`config.mk`:
```
export PLATFORM = ihp-sg13g2
export DESIGN_NAME = display_capture
export DESIGN_NICKNAME = d
export VERILOG_FILES = /design/src/rtl/display_capture_pkg.sv /design/src/rtl/display_capture_seg_decode.sv /design/src/rtl/display_capture.sv
export SDC_FILE = /design/constraint.sdc
export NUM_CORES = 1
export LEC_CHECK = 0
export ABC_AREA = 1
export BUFFER_PORTS_ARGS = -buffer_cell sg13g2_buf_2
export CORE_AREA = 18 18 224 125
export CTS_CLUSTER_SIZE = 7
export DETAILED_ROUTE_END_ITERATION = 12
export DIE_AREA = 0 0 242 143
export PLACE_DENSITY = 0.69
export SLEW_MARGIN = 25
export SYNTH_ARGS = -nofsm -noshare
export SYNTH_HDL_FRONTEND = slang
export SYNTH_SLANG_ARGS = --single-unit
```
`constraint.sdc`:
```
create_clock -name CLK -period 4.55 [get_ports CLK]
set_input_delay 0.455 -clock CLK [delete_from_list [all_inputs] [get_ports CLK]]
set_output_delay 0.455 -clock CLK [all_outputs]
set_load 0.05 [all_outputs]
```
`src/rtl/display_capture_pkg.sv`:
```
// Shared constants and types for the seven-segment display capture block.
// Macro DISPLAY_CAPTURE_HEX_EN enables decoding of A..F glyphs.
package display_capture_pkg;

  // Lit-segment patterns, bit6=a ... bit0=g.
  localparam logic [6:0] SEG_0 = 7'h7E;
  localparam logic [6:0] SEG_1 = 7'h30;
  localparam logic [6:0] SEG_2 = 7'h6D;
  localparam logic [6:0] SEG_3 = 7'h79;
  localparam logic [6:0] SEG_4 = 7'h33;
  localparam logic [6:0] SEG_5 = 7'h5B;
  localparam logic [6:0] SEG_6 = 7'h5F;
  localparam logic [6:0] SEG_7 = 7'h70;
  localparam logic [6:0] SEG_8 = 7'h7F;
  localparam logic [6:0] SEG_9 = 7'h7B;
  localparam logic [6:0] SEG_A = 7'h77;
  localparam logic [6:0] SEG_B = 7'h1F;
  localparam logic [6:0] SEG_C = 7'h4E;
  localparam logic [6:0] SEG_D = 7'h3D;
  localparam logic [6:0] SEG_E = 7'h4F;
  localparam logic [6:0] SEG_F = 7'h47;
  localparam logic [6:0] SEG_BLANK = 7'h00;
  localparam logic [6:0] SEG_DASH  = 7'h01;

  localparam logic [4:0] CODE_BLANK = 5'd16;
  localparam logic [4:0] CODE_DASH  = 5'd17;

`ifdef DISPLAY_CAPTURE_HEX_EN
  localparam bit HEX_EN = 1'b1;
`else
  localparam bit HEX_EN = 1'b0;
`endif

  typedef enum logic [1:0] {
    OCIOSO,
    ESTABILIZA,
    AMOSTRADO
  } state_t;

  function automatic logic one_hot(input logic [4:0] v);
    return (v != '0) && ((v & (v - 5'd1)) == '0);
  endfunction

endpackage

```
`src/rtl/display_capture_seg_decode.sv`:
```
// Combinational seven-segment to digit-code decoder (active-low input).
// A..F decode only when DISPLAY_CAPTURE_HEX_EN is defined.
module seg_decode
  import display_capture_pkg::*;
(
  input  logic [6:0] seg_n_i,
  output logic [4:0] code_o,
  output logic       valid_o
);

  logic [6:0] lit;
  assign lit = ~seg_n_i;

  // Map a lit-segment pattern to its code; unknown glyphs are invalid.
  always_comb begin
    code_o  = '0;
    valid_o = 1'b1;
    unique case (lit)
      SEG_0:     code_o = 5'd0;
      SEG_1:     code_o = 5'd1;
      SEG_2:     code_o = 5'd2;
      SEG_3:     code_o = 5'd3;
      SEG_4:     code_o = 5'd4;
      SEG_5:     code_o = 5'd5;
      SEG_6:     code_o = 5'd6;
      SEG_7:     code_o = 5'd7;
      SEG_8:     code_o = 5'd8;
      SEG_9:     code_o = 5'd9;
      SEG_A:     begin code_o = 5'd10; valid_o = HEX_EN; end
      SEG_B:     begin code_o = 5'd11; valid_o = HEX_EN; end
      SEG_C:     begin code_o = 5'd12; valid_o = HEX_EN; end
      SEG_D:     begin code_o = 5'd13; valid_o = HEX_EN; end
      SEG_E:     begin code_o = 5'd14; valid_o = HEX_EN; end
      SEG_F:     begin code_o = 5'd15; valid_o = HEX_EN; end
      SEG_BLANK: code_o = CODE_BLANK;
      SEG_DASH:  code_o = CODE_DASH;
      default:   valid_o = 1'b0;
    endcase
  end

endmodule

```
`src/rtl/display_capture.sv`:
```
// Captures a multiplexed 5-digit seven-segment display into digit codes.
// Build option: DISPLAY_CAPTURE_HEX_EN (see display_capture_pkg).
module display_capture
  import display_capture_pkg::*;
#(
  parameter int unsigned SETTLE  = 4,
  parameter int unsigned TIMEOUT = 500000
) (
  input  logic        CLK,
  input  logic        RST,
  input  logic [4:0]  BITS_DIGITOS,
  input  logic [6:0]  BITS_SEGMENTOS,
  output logic [24:0] VALORES,
  output logic [4:0]  VALIDO,
  output logic        QUADRO,
  output logic        ERRO
);

  localparam int SW = $clog2(SETTLE + 1);
  localparam int TW = $clog2(TIMEOUT + 1);

  state_t          st_q;
  logic [SW-1:0]   set_q;
  logic [TW-1:0]   idle_q;
  logic [4:0]      cur_q;
  logic [4:0]      seen_q;
  logic [4:0]      pvld_q;
  logic [4:0][4:0] pend_q;
  logic [4:0][4:0] val_q;
  logic [4:0]      vld_q;
  logic            quadro_q;
  logic            erro_q;
  logic            qpend_q;
  logic            coll_q;

  logic [4:0] sel;
  logic       none;
  logic       single;
  logic       coll;
  logic [4:0] dcode;
  logic       dvalid;
  logic       sample;
  logic [4:0] seen_d;
  logic       full;
  logic       err_now;
  logic       q_req;
  logic       tmo;

  seg_decode u_dec (
    .seg_n_i (BITS_SEGMENTOS),
    .code_o  (dcode),
    .valid_o (dvalid)
  );

  assign sel     = ~BITS_DIGITOS;
  assign none    = (sel == '0);
  assign single  = one_hot(sel);
  assign coll    = !none && !single;
  assign sample  = (st_q == ESTABILIZA) && single && (sel == cur_q)
                && (set_q == SW'(SETTLE - 1));
  assign seen_d  = seen_q | cur_q;
  assign full    = sample && (seen_d == 5'h1F);
  // A collision only reports once, on its first cycle.
  assign err_now = (coll && !coll_q) || (sample && !dvalid);
  assign q_req   = full || qpend_q;
  assign tmo     = (st_q == OCIOSO) && none
                && (idle_q == TW'(TIMEOUT - 1));

  assign VALORES = val_q;
  assign VALIDO  = vld_q;
  assign QUADRO  = quadro_q;
  assign ERRO    = erro_q;

  // Scan FSM: settle on a single digit select, sample once, wait for change.
  always_ff @(posedge CLK) begin
    if (RST) begin
      st_q   <= OCIOSO;
      set_q  <= '0;
      idle_q <= '0;
      cur_q  <= '0;
    end else begin
      unique case (st_q)
        OCIOSO: begin
          if (single) begin
            st_q   <= ESTABILIZA;
            set_q  <= '0;
            cur_q  <= sel;
            idle_q <= '0;
          end else if (coll) begin
            idle_q <= '0;
          end else if (idle_q != TW'(TIMEOUT)) begin
            idle_q <= idle_q + TW'(1);
          end
        end
        ESTABILIZA: begin
          if (!single) begin
            st_q <= OCIOSO;
          end else if (sel != cur_q) begin
            cur_q <= sel;
            set_q <= '0;
          end else if (sample) begin
            st_q <= AMOSTRADO;
          end else begin
            set_q <= set_q + SW'(1);
          end
        end
        AMOSTRADO: begin
          if (!single) begin
            st_q <= OCIOSO;
          end else if (sel != cur_q) begin
            st_q  <= ESTABILIZA;
            cur_q <= sel;
            set_q <= '0;
          end
        end
        default: st_q <= OCIOSO;
      endcase
    end
  end

  // Confirmation, seen mask, timeout and registered status pulses.
  always_ff @(posedge CLK) begin
    if (RST) begin
      seen_q   <= '0;
      pvld_q   <= '0;
      pend_q   <= '0;
      val_q    <= '0;
      vld_q    <= '0;
      quadro_q <= 1'b0;
      erro_q   <= 1'b0;
      qpend_q  <= 1'b0;
      coll_q   <= 1'b0;
    end else begin
      coll_q   <= coll;
      erro_q   <= err_now;
      quadro_q <= q_req && !err_now;
      qpend_q  <= q_req && err_now;
      if (tmo) begin
        vld_q  <= '0;
        pvld_q <= '0;
        seen_q <= '0;
      end
      if (sample) begin
        seen_q <= full ? 5'h00 : seen_d;
        for (int n = 0; n < 5; n++) begin
          if (cur_q[n]) begin
            if (!dvalid) begin
              pvld_q[n] <= 1'b0;
            end else if (pvld_q[n] && (pend_q[n] == dcode)) begin
              val_q[n] <= dcode;
              vld_q[n] <= 1'b1;
            end else begin
              pend_q[n] <= dcode;
              pvld_q[n] <= 1'b1;
            end
          end
        end
      end
    end
  end

endmodule

```
==> results of run 1 <==
## worst paths after layout
path	start	to	slack (ns)	cells past startpoint
worst max-delay path	BITS_SEGMENTOS[6]	pend_q[6]	2.28	15
worst min-delay path	set_q[2]	set_q[2]	0.28	2
worst min register to register	set_q[2]	set_q[2]	0.28	2
worst max register to register	cur_q[4]	VALORES[17]	2.55	11
## worst reg2reg max path: stages, from the launching register on
cell and delay (ns):
dfrbpq_1 0.28, xnor2_1 0.11, nor2_1 0.06, nor2b_2 0.16
nand2_2 0.07, nor2b_1 0.25, nand3_1 0.18, nor2_2 0.22
nor2b_1 0.36, nand2_1 0.10, nand2_1 0.05, nor2_1 0.04
## cell type report
| class | count | area [um^2] |
|---|---|---|
| Clock inverter | 14 | 76.2 |
| Fill cell | 1236 | 9550 |
| Multi-Input combinational cell | 548 | 4780 |
| Sequential cell | 98 | 4800 |
| Timing Repair Buffer | 71 | 597 |
| Inverter | 81 | 479 |
| Tie cell | 98 | 711 |
| Clock buffer | 17 | 749 |
## Yosys cell counts
library cell | n | share of area
a22oi_1 | 1 | 0.0010
nor4_1 | 3 | 0.0031
nand4_1 | 10 | 0.010
buf_4 | 13 | 0.018
nor4_2 | 1 | 0.0021
nor2b_2 | 2 | 0.0024
a21o_1 | 3 | 0.0037
a221oi_1 | 3 | 0.0042
buf_1 | 10 | 0.0070
nand2_2 | 10 | 0.010
inv_2 | 6 | 0.0042
nand2_1 | 134 | 0.093
dfrbpq_1 | 98 | 0.46
and2_1 | 1 | 0.00087
nand3_1 | 66 | 0.058
inv_4 | 5 | 0.0052
o21ai_1 | 30 | 0.026
nor3_2 | 3 | 0.0047
a21oi_1 | 57 | 0.050
buf_2 | 4 | 0.0035
buf_8 | 2 | 0.0045
xor2_1 | 8 | 0.011
inv_1 | 70 | 0.037
nor2_1 | 114 | 0.079
nand2b_2 | 1 | 0.0014
nor2b_1 | 16 | 0.014
nor3_1 | 41 | 0.036
nand2b_1 | 10 | 0.0087
tiehi | 1 | 0.00070
nor2_2 | 24 | 0.025
and3_1 | 1 | 0.0012
xnor2_1 | 9 | 0.013
## metrics by stage
step | cell area [um^2] | power (uW) | setup slack (ns)
global route | 12200 | 2120 | 2.16
detailed placement | 11400 | 1260 | 2.09
CTS | 12200 | 2070 | 2.40
global placement | 11400 | 1260 | 2.09
finish | 12200 | 2060 | 2.28
floorplan | 11100 | 1240 | 2.81
## metal layers
| layer | routed length (um) | GRT usage | up-vias |
|---|---|---|---|
| Metal1 | - | - | 2747 |
| Metal5 | 0 | 0 | - |
| Metal3 | 11300 | 0.165 | 51 |
| Metal4 | 178 | 0 | 0 |
| Metal2 | 8320 | 0.149 | 2206 |
## registers in the layout, indices dropped and copies added, names as in the netlist, 2 cells and up
signal,flops
seen_q,5
st_q,2
pend_q,25
pvld_q,5
idle_q,19
VALORES,25
set_q,3
VALIDO,5
cur_q,5
## power breakdown
| part | switching [uW] | internal, uW | total (uW) |
|---|---|---|---|
| Sequential | 3.91 | 1170 | 1180 |
| Clock | 268 | 536 | 804 |
| Combinational | 57.1 | 21.7 | 78.9 |
| Total | 329 | 1730 | 2060 |
## logic make-up after synthesis
family | share of synthesized area
simple gates | 0.351
buf+inv | 0.0791
flops | 0.461
compound gates | 0.0847
xor+xnor | 0.0237
other cells | 0.000697
==> reports/summary.md, run 1 <==
## Status
• finished with violations — result of the run
• max-fanout violations — failing checks

## Floorplan
• 28 — Rows
• 0.0346 mm^2 — Total Die Area
• 0.479 — initial core utilization
• 242 um — die boundary width
• 46 — I/O pin count
• 0 — tap cell count
• 143 um — Die H
• 0.0217 mm^2 — Core ar.

## Worst setup path
• 5 — CP Buf/Inv Count
• nor3_1 — library cell contributing the largest single delay on the critical path
• 2.44 ns — data arrival time of the critical path
• 4.73 ns — CP Data Required Time
• simple AND/OR/NAND/NOR gates — dominant delay contributor by cell family on the critical path
• 0.35 ns — delay of the slowest cell on the worst path
• input port — Worst Setup Start Kind
• buf_2, inv_1, nand3_1, nor2_1, nor3_1, nand2_2, buf_1, inv_2, nor2_1, nor2_2, nand3_1, nand2_1, inv_1, nor2_1, nor2_1 — worst-path cell chain
• 7 — critical-path maximum fanout
• nor2_1 — most used cell, CP
• input port to flop — critical path class
• flop — Setup crit end kind

## Timing
• false — unrepaired setup endpoints after global routing
• 2.27 ns — Period minus WS final
• 0.822 — relative max-transition margin
• 0 — number of hold violations in the final report
• 0 — count of final setup violators
• 0.0119 ns — clock skew after layout
• 0.498 — final worst path period share
• 0.446 ns — slew at the pin closest to its max-slew limit
• 441 MHz — highest achievable clock rate
• 0 ns — Setup TNS
• 0.280 ns — worst hold slack across all endpoints
• 0 — number of pins with negative max-slew slack in the final report
• 1 — max-fanout violation count

## Placement
• 896 — placed cell count
• 0.465 — Placer Congestion
• 45 — number of port buffers
• 15900 um — detailed placer's ending HPWL

## Clock network
• buf_8 — Root Buffer
• 0.30 ns — Skew-Pair Late Insertion Delay
• 0 — post-cts hold buffer count
• 0 — post-CTS sizing
• done — clock tree from TritonCTS
• 2 — Longest Clk Path Bufs
• 4 — htree depth
• 0 — buffers inserted during post-CTS setup optimization
• 17 — number of buffers created by CTS
• 0.03 ns — clock-pin transition on the worst setup and hold timing paths
• 98 — CTS sink count

## Finish
• 927 — filler-free cell count of the finished design
• 929 — Post-layout nets
• 134 x nand2_1, 114 x nor2_1, 98 x dfrbpq_1, 98 x tiehi, 84 x inv_1 — top library cells by usage in the layout, fill and taps aside
• 17.1% — Area growth, synth to finish
• 0.561 — share of the core filled with cells
• 0.123 — fraction of final layout cells sized beyond drive strength 1
• nand2_1 — most common library cell in the layout ignoring fill and taps
• 0 — antenna diode count

## Drt
• 4 — detailed-router iteration count before antenna repair
• 0 — DRC errors left
• 5.40 — DR vias/cell
• 21.4 um — routed len/inst
• 217 — drt first-iter violations
• 19800 um — total wire length
• 0 — remaining number of nets flagged by the antenna check after routing
• 5004 — routed vias

## Synthesis
• 1 — yosys synthesis warning count
• 98 — Synth Register Bits
• 0.461 — sequential area share after synthesis
• 32 — number of different library cells in the post-synthesis netlist
• 757 — Cells after Synth
• 0.0104 mm^2 — netlist area before placement
• 13.8 um^2 — synthesized area per cell

## Pwr
• 2910 uV — maximum resistive drop on vdd
• 169 mW/mm^2 — power density of the placed cells
• 0.647 uW — total leakage power

## Global route
• 0 — antenna violations before repair
• 0.0795 — Global Route Usage Sum
• 31300 um — global-route wire length before repair
• 0 — leftover overflow at the end of global routing
• 5201 — vias in the first global route
• 17 — largest net degree at the start of global routing

## Run
• 0 — number of max-capacitance violations reported

## Min path
• flop to flop — worst min-delay path class

Note: power is estimated with default switching activity, not from simulation.
==> run 2: changes to the inputs <==
- ABC_AREA: 1 -> 0
- CORE_AREA: 18 18 224 125 -> 18 18 223 124
- DIE_AREA: 0 0 242 143 -> 0 0 241 142
- PLACE_DENSITY: 0.69 -> 0.72
- clock period: 4.55 -> 1.9 ns (I/O delays scaled with it)
==> reports/summary.md, run 2 <==
## Status
• max-fanout violations — failing checks
• finished with violations — result of the run

## Timing
• 0 ns — Setup TNS
• 0.889 — final worst path period share
• 0.00609 ns — clock skew after layout
• 0.125 ns — worst hold slack across all endpoints
• 0.308 ns — slew at the pin closest to its max-slew limit
• 0 — number of hold violations in the final report
• 1 — max-fanout violation count
• 0.877 — relative max-transition margin
• 0 — count of final setup violators
• 0 — number of pins with negative max-slew slack in the final report
• 1.69 ns — Period minus WS final
• 592 MHz — highest achievable clock rate
• false — unrepaired setup endpoints after global routing

## Drt
• 0 — DRC errors left
• 5.62 — DR vias/cell
• 0 — remaining number of nets flagged by the antenna check after routing
• 302 — drt first-iter violations
• 4 — detailed-router iteration count before antenna repair
• 17900 um — total wire length
• 4609 — routed vias
• 21.9 um — routed len/inst

## Worst setup path
• 1.87 ns — data arrival time of the critical path
• 8 — critical-path maximum fanout
• cur_q[2] — Worst R2R Start
• 2.08 ns — CP Data Required Time
• flop — Setup crit end kind
• 10 — depth of the worst register-to-register path
• input port to flop — critical path class
• 0.22 ns — setup slack of the most critical reg-to-reg path
• input port — Worst Setup Start Kind
• VALORES[9] — reg2reg end

## Clock network
• done — clock tree from TritonCTS
• buf_8 — Root Buffer
• 17 — number of buffers created by CTS
• 0.30 ns — Skew-Pair Late Insertion Delay
• 98 — CTS sink count
• 4 — htree depth
• 2 — Longest Clk Path Bufs
• 0 — buffers inserted during post-CTS setup optimization
• 0.03 ns — clock-pin transition on the worst setup and hold timing paths

## Synthesis
• 98 — Synth Register Bits
• 0.464 — sequential area share after synthesis
• dfrbpq_1 — ys flop type
• 632 — Cells after Synth
• 98 x dfrbpq_1, 82 x nor2_1, 37 x nand3_1, 32 x mux2_1, 32 x nor2b_1 — Commonest cells post-synth
• 35 — number of different library cells in the post-synthesis netlist
• 16.4 um^2 — synthesized area per cell
• 0.464 — post-synth top area share
• 1 — yosys synthesis warning count
• dfrbpq_1 46%, nor2_1 5.8%, mux2_1 5.6% — cell types with the largest area share after synthesis
• dfrbpq_1 — cell accounting for the most synthesized area
• dfrbpq_1 — most instantiated library cell after synthesis
• 0.0103 mm^2 — netlist area before placement

## Floorplan
• 241 um — die boundary width
• 46 — I/O pin count
• 0.0342 mm^2 — Total Die Area
• 142 um — Die H
• 0 — tap cell count
• 27 — Rows
• 0.496 — initial core utilization
• 0.0209 mm^2 — Core ar.

## Min path
• 4 — Cells on Worst Hold Path
• cur_q[4] — end of the worst hold path
• BITS_DIGITOS[4] — Hold Crit Start
• input port to flop — worst min-delay path class

## Run
• 0 — number of max-capacitance violations reported

## Global route
• 17 — largest net degree at the start of global routing
• 0 — antenna violations before repair
• 0 — leftover overflow at the end of global routing
• 29100 um — global-route wire length before repair
• 0.0723 — Global Route Usage Sum
• 4770 — vias in the first global route

## Finish
• 0 — antenna diode count
• 0.00480 mm^2 — sequential cell area
• 0.0122 mm^2 — final non-filler cell area
• 0.102 — fraction of final layout cells sized beyond drive strength 1
• 1097 — number of filler instances in the final layout
• 98 x dfrbpq_1, 98 x tiehi, 82 x nor2_1 — top library cells by usage in the layout, fill and taps aside
• 822 — Post-layout nets
• 17.9% — Area growth, synth to finish
• 0.00479 mm^2 — area used by multi-input combinational logic

## Placement
• 45 — number of port buffers
• 0.456 — Placer Congestion
• 0.0114 mm^2 — area after detailed placement
• 14000 um — detailed placer's ending HPWL

## Pwr
• 24300 uV — maximum resistive drop on vdd
• 406 mW/mm^2 — power density of the placed cells
• 0.608 uW — total leakage power

[run 2: worst max-delay path, stage by stage]
cell	delay, ns
buf_2	0.09
buf_1	0.12
nand2_1	0.12
nor4_1	0.22
a221oi_1	0.11
buf_1	0.16
nand3_1	0.07
and4_1	0.17
nand4_1	0.16
or2_1	0.27
mux2_1	0.19
[run 2: worst max-delay path by stage]
stage                            startpoint  slack, ns     endpoint  cells after the start
final                     BITS_SEGMENTOS[5]       0.21  VALORES[12]                     11
after global routing               cur_q[2]      0.006   VALORES[8]                     11
after CTS                          cur_q[2]       0.18   pend_q[18]                     10
after detailed placement  BITS_SEGMENTOS[5]      -0.04  VALORES[10]                     11
after global placement    BITS_SEGMENTOS[2]       0.02  VALORES[10]                     11
after floorplan             BITS_DIGITOS[3]       0.26   VALORES[9]                     11
[run 2: what timing repair did]
action / CTS / global route
hold buffers: 0 / 0
setup endpoints to repair: 0 / 4
resized for setup: 0 / 1
[run 2: kinds of logic (layout without fill, tap and decap cells)]
kind of cell	count (synthesis)	count (layout)	share of synthesized area
simple gates	299	299	0.261
buf+inv	74	165	0.0719
flops	98	98	0.464
mux	32	32	0.0561
xor+xnor	43	43	0.0603
compound gates	85	85	0.0861
other cells	1	98	0.000702
[run 2: power by group]
| part | switching, uW | internal (uW) |
|---|---|---|
| clock | 644 | 1280 |
| sequential | 6.31 | 2800 |
| combinational | 141 | 66.2 |
[run 2: metal layers]
layer	wire length, um	global-route usage	share of wire
Metal5	3	0	0.00017
Metal3	8120	0.119	0.45
Metal4	235	0.000133	0.013
Metal2	9580	0.177	0.53
[run 2: area by class of cell]
type | instances | area share
timing repair buffer | 117 | 0.0795
clock inverter | 14 | 0.00625
inverter | 17 | 0.00759
tie | 98 | 0.0583
clock buffer | 17 | 0.0615
multi-input combinational | 459 | 0.393
sequential | 98 | 0.394
[run 2: through the flow]
| stage | instances | setup slack [ns] | util | power [uW] |
|---|---|---|---|---|
| after CTS | 820 | 0.179 | 0.584 | 4970 |
| after detailed placement | 789 | -0.0413 | 0.545 | 3040 |
| after global routing | 820 | 0.00597 | 0.584 | 5080 |
| final | 820 | 0.211 | 0.584 | 4950 |
| after global placement | 789 | 0.0166 | 0.545 | 3040 |
| after floorplan | 729 | 0.264 | - | 3000 |
==> run 3: changes to the inputs <==
- CORE_AREA: 18 18 223 124 -> 18 18 247 136
- DIE_AREA: 0 0 241 142 -> 0 0 265 154
- PLACE_DENSITY: 0.72 -> default
==> reports/summary.md, run 3 (synthesis results as in run 2) <==
## Pwr
• 4160 uW — internal power
• 0.568 — sequential group share of total power
• 400 mW/mm^2 — power density of the placed cells
• 0.907 uW — total leakage power
• 0.159 — switch share
• 0.388 — clock power share
• 0.043 — combinational share of power
• 6910 uV — maximum resistive drop on vdd
• 784 uW — Net Sw Power

## Worst setup path
• 8 — depth of the worst register-to-register path
• flop — Worst Setup Start Kind
• 1.87 ns — data arrival time of the critical path
• cur_q[4] — Worst R2R Start
• flop — Setup crit end kind
• 2.07 ns — CP Data Required Time
• 8 — critical-path maximum fanout
• 0.21 ns — setup slack of the most critical reg-to-reg path
• VALORES[15] — reg2reg end
• flop to flop — critical path class

## Run
• 0 — number of max-capacitance violations reported

## Placement
• 0.0115 mm^2 — area after detailed placement
• 45 — number of port buffers
• 0.467 — Placer Congestion
• 14500 um — detailed placer's ending HPWL

## Drt
• 22.1 um — routed len/inst
• 4614 — routed vias
• 0 — DRC errors left
• 4 — detailed-router iteration count before antenna repair
• 178 — drt first-iter violations
• 18300 um — total wire length
• 5.57 — DR vias/cell
• 0 — remaining number of nets flagged by the antenna check after routing

## Timing
• 1 — max-fanout violation count
• 0 — number of pins with negative max-slew slack in the final report
• 0.256 ns — slew at the pin closest to its max-slew limit
• 0.890 — final worst path period share
• 0.108 ns — worst hold slack across all endpoints
• 0 — number of hold violations in the final report
• 0.0120 ns — clock skew after layout
• 591 MHz — highest achievable clock rate
• 0 — count of final setup violators
• false — unrepaired setup endpoints after global routing
• 1.69 ns — Period minus WS final
• 0.898 — relative max-transition margin

## Min path
• RST — Hold Crit Start
• input port to flop — worst min-delay path class
• 2 — Cells on Worst Hold Path
• pend_q[6] — end of the worst hold path

## Clock network
• 0.30 ns — Skew-Pair Late Insertion Delay
• 4 — htree depth
• done — clock tree from TritonCTS
• 98 — CTS sink count
• 2 — Longest Clk Path Bufs
• 0 — post-CTS sizing
• buf_8 — Root Buffer
• 0.03 ns — clock-pin transition on the worst setup and hold timing paths
• 0 — post-cts hold buffer count
• 17 — number of buffers created by CTS

## Global route
• 30000 um — global-route wire length before repair
• 17 — largest net degree at the start of global routing
• 0.0621 — Global Route Usage Sum
• 0 — leftover overflow at the end of global routing
• 4798 — vias in the first global route
• 0 — antenna violations before repair

## Floorplan
• 30 — Rows
• 46 — I/O pin count
• 0.399 — initial core utilization
• 0.0408 mm^2 — Total Die Area
• 265 um — die boundary width
• 0.0259 mm^2 — Core ar.
• 154 um — Die H
• 0 — tap cell count

## Finish
• 1528 — number of filler instances in the final layout
• 0.0123 mm^2 — final non-filler cell area
• 19.3% — Area growth, synth to finish
• 0 — antenna diode count
• 98 x dfrbpq_1, 98 x tiehi, 82 x nor2_1 — top library cells by usage in the layout, fill and taps aside
• 831 — Post-layout nets
• 0.106 — fraction of final layout cells sized beyond drive strength 1

## Status
• max-fanout violations — failing checks
• finished with violations — result of the run

[run 3: cell types whose count changed in the layout (fill, tap and decap cells not counted), sizes merged]
cell  delta
buf      +9
[run 3: stage by stage]
step	worst slack [ns]	util	setup TNS (ns)	power, uW	std cells
after floorplan	0.264	-	0	3000	729
after global placement	-0.0344	0.444	-0.214	3040	796
after detailed placement	-0.0733	0.444	-0.543	3050	796
after CTS	0.0204	0.476	0	4970	827
after global routing	0.0531	0.476	0	5090	829
final	0.208	0.476	0	4940	829
[run 3: final cells by class]
class / count / area [um^2] / area share
Clock inverter: 14 / 76.2 / 0.00617
Inverter: 17 / 92.5 / 0.00750
Timing Repair Buffer: 126 / 1120 / 0.0908
Clock buffer: 17 / 749 / 0.0607
Tie cell: 98 / 711 / 0.0576
Multi-Input combinational cell: 459 / 4790 / 0.388
Sequential cell: 98 / 4800 / 0.389
[run 3: critical path, cell delays in order (launching register included)]
cell and delay, ns:
dfrbpq_1 0.20, xor2_1 0.12, nand3_1 0.11, nor3_2 0.13
buf_1 0.16, and4_1 0.29, nand3_1 0.16, or2_1 0.24
mux2_1 0.17
[run 3: worst max path at each step]
stage               depth (start not counted)  slack (ns)     endpoint             from
floorplan                                  11        0.26   VALORES[9]  BITS_DIGITOS[3]
global route                                8        0.05  VALORES[15]         cur_q[4]
CTS                                        10        0.02   pend_q[18]         cur_q[4]
detailed placement                         11       -0.07   pend_q[18]  BITS_DIGITOS[3]
global placement                           11       -0.03   pend_q[17]  BITS_DIGITOS[3]
finish                                      8        0.21  VALORES[15]         cur_q[4]
[run 3: routing by layer]
metal   vias to the layer above  wire length [um]  global-route usage
Metal5                        -                 0                   0
Metal1                     2506                 -                   -
Metal4                        0               439            0.000426
Metal2                     2036              9920               0.153
Metal3                       72              7970               0.100
[run 3: what timing repair did]
action,in CTS,in global routing
setup buffers,0,2
setup endpoints to repair,0,21
endpoints found under the hold margin,0,0
[run 3: power by group through the flow]
stage	Clock, uW	Combinational [uW]	Sequential (uW)
after floorplan	0	163	2840
after global placement	0	209	2830
after detailed placement	0	210	2840
after CTS	1950	211	2810
after global routing	2040	243	2810
final	1920	215	2810
